===== src/rtl/daq_arbiter.sv =====
// daq_arbiter: round-robin owner of the shared DAQ output stream.
// A requester is granted only when the downstream FIFO can absorb a full
// packet; the owner's words are forwarded with one cycle of latency, hung
// transfers are aborted by a timer, and words from non-owners are flagged.
module daq_arbiter #(
    parameter int unsigned NREQ      = 3,
    parameter int unsigned PKT_MAX   = 2,
    parameter int unsigned TIMEOUT   = 64,
    parameter int unsigned FREE_BITS = 8
) (
    input  logic                   clk,
    input  logic                   rst,
    input  logic [NREQ-1:0]        req,
    output logic [NREQ-1:0]        grant,
    input  logic [NREQ*32-1:0]     in_data,
    input  logic [NREQ-1:0]        in_valid,
    input  logic [NREQ-1:0]        in_end,
    input  logic [FREE_BITS-1:0]   fifo_free,
    output logic [31:0]            out_data,
    output logic                   out_valid,
    output logic                   out_end,
    output logic                   out_abort,
    output logic                   busy,
    output logic                   err_timeout,
    output logic                   err_stray,
    input  logic                   err_clear
);

    localparam int unsigned DATA_W = 32;
    localparam int unsigned PTR_W  = (NREQ < 2) ? 1 : $clog2(NREQ);
    localparam int unsigned TMR_W  = (TIMEOUT < 2) ? 1 : $clog2(TIMEOUT + 1);
    localparam bit          TMO_EN = (TIMEOUT != 0);

    localparam logic [FREE_BITS-1:0] PKT_MAX_F = FREE_BITS'(PKT_MAX);
    localparam logic [TMR_W-1:0]     TMR_LOAD  = TMR_W'(TIMEOUT);
    localparam logic [PTR_W-1:0]     LAST_IDX  = PTR_W'(NREQ - 1);

    typedef enum logic {
        IDLE = 1'b0,
        XFER = 1'b1
    } state_t;

    state_t              state_q, state_d;
    logic [PTR_W-1:0]    ptr_q, ptr_d;
    logic [PTR_W-1:0]    owner_q, owner_d;
    logic [TMR_W-1:0]    timer_q, timer_d;

    logic [NREQ-1:0]     grant_d;
    logic [DATA_W-1:0]   out_data_d;
    logic                out_valid_d;
    logic                out_end_d;
    logic                out_abort_d;
    logic                busy_d;
    logic                err_timeout_d;
    logic                err_stray_d;

    logic                owner_valid;
    logic                owner_end;
    logic [DATA_W-1:0]   owner_data;
    logic [NREQ-1:0]     owner_mask;
    logic                stray_c;

    logic                pick_found;
    logic [PTR_W-1:0]    pick_idx;
    logic [PTR_W-1:0]    next_ptr;

    // Select the current owner's handshake signals from the flat buses.
    always_comb begin
        owner_valid = 1'b0;
        owner_end   = 1'b0;
        owner_data  = '0;
        owner_mask  = '0;
        for (int i = 0; i < NREQ; i++) begin
            if (owner_q == PTR_W'(i)) begin
                owner_valid   = in_valid[i];
                owner_end     = in_end[i];
                owner_data    = in_data[DATA_W*i +: DATA_W];
                owner_mask[i] = 1'b1;
            end
        end
    end

    // Any valid while idle, or from a non-owner during a transfer, is dropped and flagged.
    always_comb begin
        stray_c = 1'b0;
        if (state_q == IDLE) begin
            stray_c = |in_valid;
        end else begin
            stray_c = |(in_valid & ~owner_mask);
        end
    end

    // Round-robin pick: first requester at or after ptr, then wrap to the ones below it.
    always_comb begin
        pick_found = 1'b0;
        pick_idx   = '0;
        for (int i = 0; i < NREQ; i++) begin
            if (!pick_found && req[i] && (PTR_W'(i) >= ptr_q)) begin
                pick_found = 1'b1;
                pick_idx   = PTR_W'(i);
            end
        end
        for (int i = 0; i < NREQ; i++) begin
            if (!pick_found && req[i] && (PTR_W'(i) < ptr_q)) begin
                pick_found = 1'b1;
                pick_idx   = PTR_W'(i);
            end
        end
    end

    // Pointer value after the current owner, wrapping at the last requester.
    always_comb begin
        next_ptr = '0;
        if (owner_q != LAST_IDX) begin
            next_ptr = owner_q + 1'b1;
        end
    end

    // Next-state and next-output logic for the grant/transfer FSM.
    always_comb begin
        state_d       = state_q;
        ptr_d         = ptr_q;
        owner_d       = owner_q;
        timer_d       = timer_q;
        grant_d       = '0;
        out_data_d    = out_data;
        out_valid_d   = 1'b0;
        out_end_d     = 1'b0;
        out_abort_d   = 1'b0;
        err_timeout_d = err_timeout & ~err_clear;
        err_stray_d   = (err_stray & ~err_clear) | stray_c;

        case (state_q)
            IDLE: begin
                if (pick_found && (fifo_free >= PKT_MAX_F)) begin
                    grant_d  = NREQ'(1) << pick_idx;
                    owner_d  = pick_idx;
                    timer_d  = TMR_LOAD;
                    state_d  = XFER;
                end
            end
            XFER: begin
                // Timer saturates at zero so a word in the last slot buys exactly one more cycle.
                if (TMO_EN && (timer_q != '0)) begin
                    timer_d = timer_q - 1'b1;
                end
                if (owner_valid) begin
                    out_valid_d = 1'b1;
                    out_data_d  = owner_data;
                    out_end_d   = owner_end;
                    if (owner_end) begin
                        state_d = IDLE;
                        ptr_d   = next_ptr;
                    end
                end else if (TMO_EN && (timer_q <= TMR_W'(1))) begin
                    out_abort_d   = 1'b1;
                    err_timeout_d = 1'b1;
                    state_d       = IDLE;
                    ptr_d         = next_ptr;
                end
            end
            default: begin
                state_d = IDLE;
            end
        endcase

        busy_d = (state_d == XFER);
    end

    // State and registered outputs; reset drops any packet in flight silently.
    always_ff @(posedge clk or posedge rst) begin
        if (rst) begin
            state_q     <= IDLE;
            ptr_q       <= '0;
            owner_q     <= '0;
            timer_q     <= '0;
            grant       <= '0;
            out_data    <= '0;
            out_valid   <= 1'b0;
            out_end     <= 1'b0;
            out_abort   <= 1'b0;
            busy        <= 1'b0;
            err_timeout <= 1'b0;
            err_stray   <= 1'b0;
        end else begin
            state_q     <= state_d;
            ptr_q       <= ptr_d;
            owner_q     <= owner_d;
            timer_q     <= timer_d;
            grant       <= grant_d;
            out_data    <= out_data_d;
            out_valid   <= out_valid_d;
            out_end     <= out_end_d;
            out_abort   <= out_abort_d;
            busy        <= busy_d;
            err_timeout <= err_timeout_d;
            err_stray   <= err_stray_d;
        end
    end

endmodule


===== config.mk =====
export PLATFORM = ihp-sg13g2
export DESIGN_NAME = daq_arbiter
export DESIGN_NICKNAME = d
export VERILOG_FILES = /design/src/rtl/daq_arbiter.sv
export SDC_FILE = /design/constraint.sdc
export NUM_CORES = 1
export LEC_CHECK = 0
export ABC_CLOCK_PERIOD_IN_PS = 2250
export BUFFER_PORTS_ARGS = -buffer_cell sg13g2_buf_2
export CAP_MARGIN = 10
export CORE_MARGIN = 22
export CORE_UTILIZATION = 35
export DETAILED_ROUTE_END_ITERATION = 6
export MAX_ROUTING_LAYER = Metal4
export SLEW_MARGIN = 10
export SYNTH_ARGS = -nofsm -noshare
export SYNTH_HDL_FRONTEND = slang
export SYNTH_SLANG_ARGS = --single-unit

===== constraint.sdc =====
create_clock -name clk -period 2.25 [get_ports clk]
set_input_delay 0 -clock clk [delete_from_list [all_inputs] [get_ports clk]]
set_output_delay 0 -clock clk [all_outputs]
set_load 0.01 [all_outputs]

==> impl_metrics.env, run 1 <==
export IMPL_status="complete, no violations"
export IMPL_p_leak_nw=480.7
export IMPL_drv_slew=0
export IMPL_tapCellCount=0
export IMPL_min_to="out_end$_DFF_PP0_"
export IMPL_end_kind="register"
export IMPL_worstSetupPathType="register to register"
export IMPL_cts_buffers_inserted=9
export IMPL_drtAntennaViolNets=0
export IMPL_ioPinCount=157
export IMPL_power_frac_clock=0.089
export IMPL_critPathRequiredTime_ns=2.37
export IMPL_vias_per_cell=5.900
export IMPL_grt_total_usage=0.1010
export IMPL_start_util=0.3605
export IMPL_dp_hpwl_um=11920
export IMPL_die_area_um2=27010
export IMPL_clk_pin_slew_worst_paths_ns=0.05
export IMPL_dp_cells=458
export IMPL_min_period_ns=1.539
export IMPL_r2r_slack_ns=0.71
export IMPL_final_core_utilization=0.5116
export IMPL_htree_levels=3
export IMPL_setup_tns_ns=0
export IMPL_cts_sinks=52
export IMPL_hold_class="input port to register"
export IMPL_worst_slack_ns=0.7108
export IMPL_path_cells="buf_1, mux2_1, a22oi_1, buf_1, nand2b_1, nand3_1, mux2_1"
export IMPL_synth_common_cells="75 x o21ai_1, 52 x dfrbpq_1, 37 x mux2_1, 35 x a22oi_1, 15 x buf_1"
export IMPL_setup_viol=0
export IMPL_area_growth_pct=41.91
export IMPL_fanout_violations=0
export IMPL_min_path_cells=3
export IMPL_coreArea_um2=14060
export IMPL_wl_um=14650
export IMPL_post_cts_setup_buffers=0
export IMPL_reg2reg_depth=7
export IMPL_hold_buffers=30
export IMPL_cp_max_fo=8
export IMPL_final_nets=615
export IMPL_worstReg2RegStart="owner_q[1]$_DFFE_PP0P_"
export IMPL_ys_ff_latch=52
export IMPL_worst_path_max_delay_cell="buf_1"
export IMPL_relSlewSlack=0.8246
export IMPL_critPathArrivalTime_ns=1.66
export IMPL_wl_per_cell_um=29.25
export IMPL_power_frac_comb=0.418
export IMPL_max_stage_delay_ns=0.22
export IMPL_die_w_um=164.4
export IMPL_syn_nets=403
export IMPL_gp_congestion=0.7636
export IMPL_p_sw_frac=0.3149
export IMPL_path_delay_family="buffers and inverters"
export IMPL_die_h_um=164.4
export IMPL_synth_cell_types=26
export IMPL_netlist_area_um2=5069
export IMPL_hold_start="in_end[1]"
export IMPL_vias=2956
export IMPL_stdcell_count=501
export IMPL_synthTopCellsByArea="dfrbpq_1 50%, o21ai_1 13%, mux2_1 13%, a22oi_1 7.5%, buf_1 2.1%"
export IMPL_synth_area_leader_cell="dfrbpq_1"
export IMPL_cts_resized=0
export IMPL_synth_cells=287
export IMPL_ys_warn_count=1
export IMPL_cts_tree="done"
export IMPL_clk_latency_ns=0.24
export IMPL_multiInputGateArea_um2=2257
export IMPL_clock_skew_ns=0.007561
export IMPL_dr_first_iter_drc_count=178
export IMPL_drv_cap=0
export IMPL_pwr_share_seq=0.493
export IMPL_p_int_mw=2.705
export IMPL_drive_gt1_frac=0.3353
export IMPL_synth_ff_type="dfrbpq_1"
export IMPL_hold_viol=0
export IMPL_period_share=0.6841
export IMPL_register_area_um2=2547
export IMPL_drc=0
export IMPL_grt_overflow=0
export IMPL_rsz0062_at_grt="no"
export IMPL_r2r_end="ptr_q[0]$_DFFE_PP0P_"
export IMPL_fillCellCount=811
export IMPL_dr_pass1_iters=4
export IMPL_grt_pass1_vias=3081
export IMPL_clock_tree_buffer_depth=2
export IMPL_tightest_slew_ns=0.4399
export IMPL_antenna_found_initial=0
export IMPL_powerDensity_nw_per_um2=548.9
export IMPL_ir_worst_vdd_mv=8.757
export IMPL_timing_fmax_ghz=0.6497
export IMPL_yosysSeqAreaShare=0.5026
export IMPL_insertedDiodeCount=0
export IMPL_switching_power_mw=1.243
export IMPL_grt_pass1_wl_um=21520
export IMPL_io_buffers=155
export IMPL_avgSynthCellArea_um2=17.66
export IMPL_fp_row_count=31
export IMPL_startpoint_type="register"
export IMPL_grt_max_degree=9
export IMPL_crit_buf_inv=2
export IMPL_pre_cts_ws_ns=0.7377
export IMPL_synth_top_area_frac=0.5026
export IMPL_cts_root_buffer="buf_4"
export IMPL_synth_most_common_cell="o21ai_1"
==> how the worst max path moves through the flow <==
stage | from | end | slack, ns | cells past startpoint
after floorplan | rst | err_stray$_DFF_PP0_ | 1.13 | 1
after global placement | owner_q[1]$_DFFE_PP0P_ | ptr_q[0]$_DFFE_PP0P_ | 0.76 | 7
after detailed placement | owner_q[1]$_DFFE_PP0P_ | ptr_q[0]$_DFFE_PP0P_ | 0.74 | 7
after CTS | owner_q[1]$_DFFE_PP0P_ | ptr_q[0]$_DFFE_PP0P_ | 0.70 | 7
after global routing | owner_q[1]$_DFFE_PP0P_ | ptr_q[0]$_DFFE_PP0P_ | 0.59 | 7
final | owner_q[1]$_DFFE_PP0P_ | ptr_q[0]$_DFFE_PP0P_ | 0.71 | 7
==> worst register-to-register path: stages, from the launching register on <==
cell and delay, ns:
dfrbpq_1 0.19, buf_1 0.20, mux2_1 0.21, a22oi_1 0.17
buf_1 0.22, nand2b_1 0.13, nand3_1 0.14, mux2_1 0.16
==> logic make-up after synthesis <==
logic type	after synthesis	synth area share
flip-flops	52	0.5026
buffers and inverters	33	0.05227
multiplexers	37	0.1325
AND/OR/NAND/NOR	43	0.07733
AO/OA/AOI/OAI	122	0.2353
==> area by class of cell <==
class,instances,share of cell area
Inverter,10,0.007818
Clock inverter,4,0.003026
Multi-Input combinational cell,202,0.3137
Timing Repair Buffer,224,0.3032
Clock buffer,9,0.01816
Sequential cell,52,0.3541
==> power by group through the flow <==
stage / combinational [mW] / clock, mW / sequential, mW
floorplan: 1.00 / 0 / 2.00
global placement: 1.59 / 0 / 1.95
detailed placement: 1.62 / 0 / 1.96
CTS: 1.66 / 0.367 / 1.95
global route: 1.83 / 0.393 / 1.97
finish: 1.65 / 0.353 / 1.94
==> stage by stage <==
step / cell area [µm²] / power, mW / hold WS, ns
floorplan: 5069 / 3.007 / 0.1114
global placement: 6552 / 3.542 / 0.2081
detailed placement: 6552 / 3.587 / 0.2087
CTS: 7194 / 3.974 / 0.002331
global route: 7194 / 4.193 / 0.01309
finish: 7194 / 3.948 / 0.007349
==> flip-flops by register name, summed over array words and instances (netlist names) <==
register	flops
out_end	1
grant	3
out_valid	1
err_stray	1
out_abort	1
err_timeout	1
out_data	32
owner_q	2
state_q	1
ptr_q	2
timer_q	7
==> metal layers <==
metal | global-route usage | share of wire | wire [µm] | vias to the layer above
Metal2 | 0.1870 | 0.53 | 7772 | 1365
Metal3 | 0.1115 | 0.44 | 6482 | 61
Metal5 | - | 0 | 0 | -
Metal1 | - | - | - | 1530
Metal4 | 0.001203 | 0.027 | 398 | 0
==> layout by cell type (no fill, tap or decap), types with 4 or more instances in the layout <==
cell type / n
o21ai_1: 75
dfrbpq_1: 52
mux2_1: 37
nand3_1: 4
nand2_1: 5
buf_4: 9
a21o_1: 5
a21oi_1: 6
nand2b_1: 6
buf_2: 156
dlygate4sd3_1: 30
nor3_1: 5
a22oi_1: 35
nor2_1: 11
buf_1: 38
inv_1: 13
(Power assumes the default switching activity.)
==> run 2: changes to the inputs <==
ABC_CLOCK_PERIOD_IN_PS = 1300   (was 2250)
PLACE_DENSITY = 0.65   (was not set)
clock period = 1.3 ns   (was 2.25 ns; I/O delays follow)
==> run 2 against run 1 <==
  * Maximum frequency up 25%
  * Clock power up 73%
  * First-iteration DRC count down 26%
  * Via count up 0.10%
  * Design area up 2.3%
  * Wire length up 3.1%
  * Sequential power up 75%
  * Sequential share of layout area down 0.79 points
  * Cell count up 2.4%
  * Count of clock-buffer cells in the layout unchanged
==> impl_metrics.env, run 2 (same netlist as run 1, synthesis figures left out) <==
export IMPL_clock_skew_ns=0.007322
export IMPL_vias=2959
export IMPL_dp_cells=465
export IMPL_register_area_um2=2547
export IMPL_timing_fmax_ghz=0.8140
export IMPL_critPathArrivalTime_ns=1.33
export IMPL_vias_per_cell=5.768
export IMPL_period_share=0.9450
export IMPL_drv_slew=0
export IMPL_hold_start="in_data[50]"
export IMPL_htree_levels=3
export IMPL_cts_tree="done"
export IMPL_clk_latency_ns=0.24
export IMPL_dp_hpwl_um=11900
export IMPL_reg2reg_depth=6
export IMPL_worstReg2RegStart="owner_q[1]$_DFFE_PP0P_"
export IMPL_drtAntennaViolNets=0
export IMPL_drv_cap=0
export IMPL_p_int_mw=4.762
export IMPL_p_leak_nw=472.3
export IMPL_ir_worst_vdd_mv=12.07
export IMPL_relSlewSlack=0.9144
export IMPL_power_frac_comb=0.425
export IMPL_final_common_cell="buf_2"
export IMPL_coreArea_um2=14060
export IMPL_status="complete, no violations"
export IMPL_hold_viol=0
export IMPL_io_buffers=155
export IMPL_min_path_cells=3
export IMPL_cts_root_buffer="buf_4"
export IMPL_area_growth_pct=45.13
export IMPL_insertedDiodeCount=0
export IMPL_worst_slack_ns=0.07153
export IMPL_clock_tree_buffer_depth=2
export IMPL_tightest_slew_ns=0.2147
export IMPL_cts_sinks=52
export IMPL_drc=0
export IMPL_tapCellCount=0
export IMPL_drive_gt1_frac=0.3626
export IMPL_grt_max_degree=9
export IMPL_wl_per_cell_um=29.46
export IMPL_grt_overflow=0
export IMPL_fanout_violations=0
export IMPL_ioPinCount=157
export IMPL_start_util=0.3605
export IMPL_dr_first_iter_drc_count=132
export IMPL_antenna_found_initial=0
export IMPL_die_h_um=164.4
export IMPL_multiInputGateArea_um2=2261
export IMPL_critPathRequiredTime_ns=1.40
export IMPL_switching_power_mw=2.190
export IMPL_dpl_cell_area_um2=6628
export IMPL_final_cell_mix="172 x buf_2, 75 x o21ai_1, 52 x dfrbpq_1"
export IMPL_cts_buffers_inserted=9
export IMPL_fp_row_count=31
export IMPL_crit_start="owner_q[1]$_DFFE_PP0P_"
export IMPL_power_frac_clock=0.088
export IMPL_startpoint_type="register"
export IMPL_end_kind="register"
export IMPL_final_nets=627
export IMPL_grt_pass1_vias=3095
export IMPL_setup_viol=0
export IMPL_path_delay_family="buffers and inverters"
export IMPL_grt_total_usage=0.1045
export IMPL_die_area_um2=27010
export IMPL_min_period_ns=1.228
export IMPL_path_depth=6
export IMPL_hold_class="input port to register"
export IMPL_worst_path_max_delay_cell="dfrbpq_1"
export IMPL_final_core_utilization=0.5232
export IMPL_clk_pin_slew_worst_paths_ns=0.05
export IMPL_pre_cts_ws_ns=0.06389
export IMPL_path_cells="mux2_1, a22oi_1, buf_2, buf_2, o21ai_1, o21ai_1"
export IMPL_gp_congestion=0.7461
export IMPL_pwr_share_seq=0.488
export IMPL_worstSetupPathType="register to register"
export IMPL_dr_pass1_iters=4
export IMPL_max_stage_delay_ns=0.25
export IMPL_stdcell_count=513
export IMPL_largestRegisters="out_data: 32 flops, timer_q: 7 flops, grant: 3 flops"
export IMPL_grt_pass1_wl_um=22170
export IMPL_powerDensity_nw_per_um2=945.0
export IMPL_wl_um=15110
export IMPL_fillCellCount=806
export IMPL_die_w_um=164.4
export IMPL_regMostFlops="out_data"
export IMPL_p_sw_frac=0.3150
export IMPL_crit_buf_inv=2
export IMPL_cp_max_fo=8
export IMPL_largest_reg_flops=32
export IMPL_fin_area_um2=7357
## run 2: cell types whose count changed in the layout (fill, tap and decap cells not counted), sizes merged
cell | before | now
buf | 203 | 211
dlygate4sd3 | 30 | 34
## run 2: per-layer routing
layer,global-route usage,vias to the layer above,wire (µm)
Metal1,-,1555,-
Metal2,0.1964,1344,8327
Metal4,0.0005156,0,302
Metal5,-,-,0
Metal3,0.1136,60,6481
## run 2: layout make-up
type	instances	area share
clock buffer	9	0.01776
clock inverter	4	0.002959
inverter	10	0.007645
multi-input combinational	202	0.3073
sequential	52	0.3462
timing repair buffer	236	0.3181
## run 2: what timing repair did
| action | CTS | global route |
|---|---|---|
| setup endpoints to repair | 0 | 28 |
| hold buffers | 34 | 0 |
| hold endpoints to repair | 34 | 0 |
| gates resized for setup | 0 | 7 |
| setup buffers | 0 | 1 |
## run 2: worst register-to-register path: cells and delay by family (launching register included)
family	cells	stage delay, ns
buf+inv	2	0.35
compound gates	3	0.30
flops	1	0.25
mux	1	0.19
## run 2: final timing paths
check	endpoint	slack, ns
max	out_data[24]$_DFFE_PP0P_	0.07
min	out_data[18]$_DFFE_PP0P_	0.02
max reg2reg	out_data[24]$_DFFE_PP0P_	0.07
min reg2reg	out_data[27]$_DFFE_PP0P_	0.29
max in group asynchronous	timer_q[3]$_DFFE_PP0P_	0.82
min in group asynchronous	out_data[8]$_DFFE_PP0P_	0.12
## run 2: per-stage QoR
step	hold slack, ns	TNS (ns)	power [mW]
final	0.02338	0	6.953
after global routing	0.02110	-0.001247	7.365
after CTS	0.01169	0	6.952
after detailed placement	0.2116	0	6.274
after global placement	0.2070	0	6.212
after floorplan	0.1114	0	5.205
## run 2: power by group through the flow
stage / logic (mW) / clock network, mW / registers [mW]
CTS: 2.93 / 0.631 / 3.39
detailed placement: 2.85 / 0 / 3.42
global route: 3.24 / 0.687 / 3.44
finish: 2.95 / 0.609 / 3.39
floorplan: 1.74 / 0 / 3.47
global placement: 2.81 / 0 / 3.40
==> run 3: changes to the inputs <==
ABC_CLOCK_PERIOD_IN_PS = 1310   (was 1300)
CTS_BUF_LIST = sg13g2_buf_8   (was not set)
PLACE_DENSITY = not set   (was 0.65)
clock period = 1.31 ns   (was 1.3 ns; I/O delays follow)
==> run 3 against run 2 <==
  * Maximum frequency up 1.7%
  * Combinational power down 4%
  * Largest power group unchanged
  * Cell count down 6.4%
  * Critical path type unchanged
  * Die area unchanged
  * Sequential power about the same
  * Critical endpoint is now out_data[31]$_DFFE_PP0P_
  * Total power up 2.2%
  * Largest cell class unchanged
  * Via count down 5.8%
  * First-iteration DRC count down 14%
==> impl_metrics.env, run 3 (same netlist as run 1, synthesis figures left out) <==
export IMPL_powerDensity_nw_per_um2=1034
export IMPL_final_common_cell="buf_2"
export IMPL_coreArea_um2=14060
export IMPL_ioPinCount=157
export IMPL_grt_pass1_wl_um=20490
export IMPL_wl_per_cell_um=29.42
export IMPL_tightest_slew_ns=0.2202
export IMPL_worst_slack_ns=0.1021
export IMPL_critPathArrivalTime_ns=1.25
export IMPL_io_buffers=155
export IMPL_pre_cts_ws_ns=0.01314
export IMPL_power_frac_comb=0.400
export IMPL_grt_max_degree=9
export IMPL_wl_um=14120
export IMPL_die_area_um2=27010
export IMPL_final_nets=594
export IMPL_drive_gt1_frac=0.3708
export IMPL_largest_reg_flops=32
export IMPL_timing_fmax_ghz=0.8279
export IMPL_insertedDiodeCount=0
export IMPL_hold_class="input port to register"
export IMPL_final_cell_mix="165 x buf_2, 75 x o21ai_1, 52 x dfrbpq_1"
export IMPL_clock_skew_ns=0.003287
export IMPL_regMostFlops="out_data"
export IMPL_tapCellCount=0
export IMPL_status="complete, no violations"
export IMPL_grt_pass1_vias=3019
export IMPL_die_h_um=164.4
export IMPL_fanout_violations=0
export IMPL_worstSetupPathType="register to register"
export IMPL_switching_power_mw=2.182
export IMPL_largestRegisters="out_data: 32 flops, timer_q: 7 flops, grant: 3 flops"
export IMPL_dr_pass1_iters=4
export IMPL_htree_levels=3
export IMPL_hold_viol=0
export IMPL_end_kind="register"
export IMPL_dr_first_iter_drc_count=114
export IMPL_setup_viol=0
export IMPL_fp_row_count=31
export IMPL_die_w_um=164.4
export IMPL_p_sw_frac=0.3070
export IMPL_pwr_share_seq=0.473
export IMPL_critPathRequiredTime_ns=1.35
export IMPL_hold_buffers=0
export IMPL_cts_root_buffer="buf_8"
export IMPL_cts_tree="done"
export IMPL_gp_congestion=0.7474
export IMPL_clock_tree_buffer_depth=2
export IMPL_vias_per_cell=5.808
export IMPL_drv_slew=0
export IMPL_period_share=0.9220
export IMPL_relSlewSlack=0.9122
export IMPL_dp_hpwl_um=11860
export IMPL_area_growth_pct=35.61
export IMPL_grt_total_usage=0.09689
export IMPL_drc=0
export IMPL_rsz0062_at_grt="no"
export IMPL_grt_overflow=0
export IMPL_clk_pin_slew_worst_paths_ns=0.03
export IMPL_startpoint_type="register"
export IMPL_antenna_found_initial=0
export IMPL_fillCellCount=862
export IMPL_p_int_mw=4.925
export IMPL_drv_cap=0
export IMPL_start_util=0.3605
export IMPL_vias=2788
export IMPL_min_period_ns=1.208
export IMPL_cts_sinks=52
export IMPL_clk_latency_ns=0.17
export IMPL_p_leak_nw=487.2
export IMPL_cts_buffers_inserted=9
export IMPL_drtAntennaViolNets=0
export IMPL_setup_tns_ns=0
export IMPL_cp_max_fo=8
export IMPL_ir_worst_vdd_mv=8.277
export IMPL_power_frac_clock=0.126
==> run 3: worst paths after layout <==
kind | startpoint | to | slack, ns | cells after the start
min in group asynchronous | rst | owner_q[1]$_DFFE_PP0P_ | 0.16 | 2
max in group asynchronous | rst | out_data[31]$_DFFE_PP0P_ | 0.72 | 4
hold reg to reg | out_data[22]$_DFFE_PP0P_ | out_data[22]$_DFFE_PP0P_ | 0.29 | 2
setup reg to reg | owner_q[1]$_DFFE_PP0P_ | out_data[31]$_DFFE_PP0P_ | 0.10 | 7
hold / removal | err_clear | err_timeout$_DFF_PP0_ | 0.04 | 3
setup / recovery | owner_q[1]$_DFFE_PP0P_ | out_data[31]$_DFFE_PP0P_ | 0.10 | 7
==> run 3: area by class of cell <==
cell class              count  area, µm²  share of cell area
clock inverters             4      21.77            0.003167
repair buffers            203       1780              0.2589
inverters                  10      56.25            0.008182
clock buffers               9      212.3             0.03088
flip-flops and latches     52       2547              0.3705
multi-input cells         202       2257              0.3283
==> run 3: metal layers <==
metal / vias up / share of wire / GRT usage / routed length [µm]
Metal5: - / 0 / - / 0
Metal4: 0 / 0.023 / 0 / 321
Metal3: 50 / 0.46 / 0.1141 / 6467
Metal2: 1249 / 0.52 / 0.1712 / 7334
Metal1: 1489 / - / - / -
==> run 3: worst max-delay path, stage by stage (launching register included) <==
cell and delay (ns):
dfrbpq_1 0.22, mux2_1 0.19, a22oi_1 0.15, buf_2 0.13
buf_2 0.11, buf_2 0.14, o21ai_1 0.09, o21ai_1 0.05
==> run 3: metrics by stage <==
| step | total power, mW | hold WS, ns | area (µm²) | utilization | instances |
|---|---|---|---|---|---|
| after global routing | 7.546 | 0.04754 | 6875 | 0.4889 | 480 |
| after global placement | 6.169 | 0.2080 | 6617 | 0.4706 | 464 |
| after CTS | 7.139 | 0.02712 | 6851 | 0.4872 | 477 |
| after detailed placement | 6.235 | 0.2103 | 6617 | 0.4706 | 464 |
| after floorplan | 5.165 | 0.1114 | 5069 | - | 287 |
| final | 7.107 | 0.03609 | 6875 | 0.4889 | 480 |
==> run 3: what timing repair did <==
item	in CTS	in global routing
resized for setup	0	0
setup endpoints to repair	0	32
setup buffers	0	3
==> run 3: power groups by stage <==
stage	registers [mW]	clock network (mW)	logic (mW)
floorplan	3.44	0	1.72
global placement	3.37	0	2.80
detailed placement	3.39	0	2.85
CTS	3.37	0.919	2.85
global route	3.42	0.966	3.16
finish	3.37	0.898	2.84
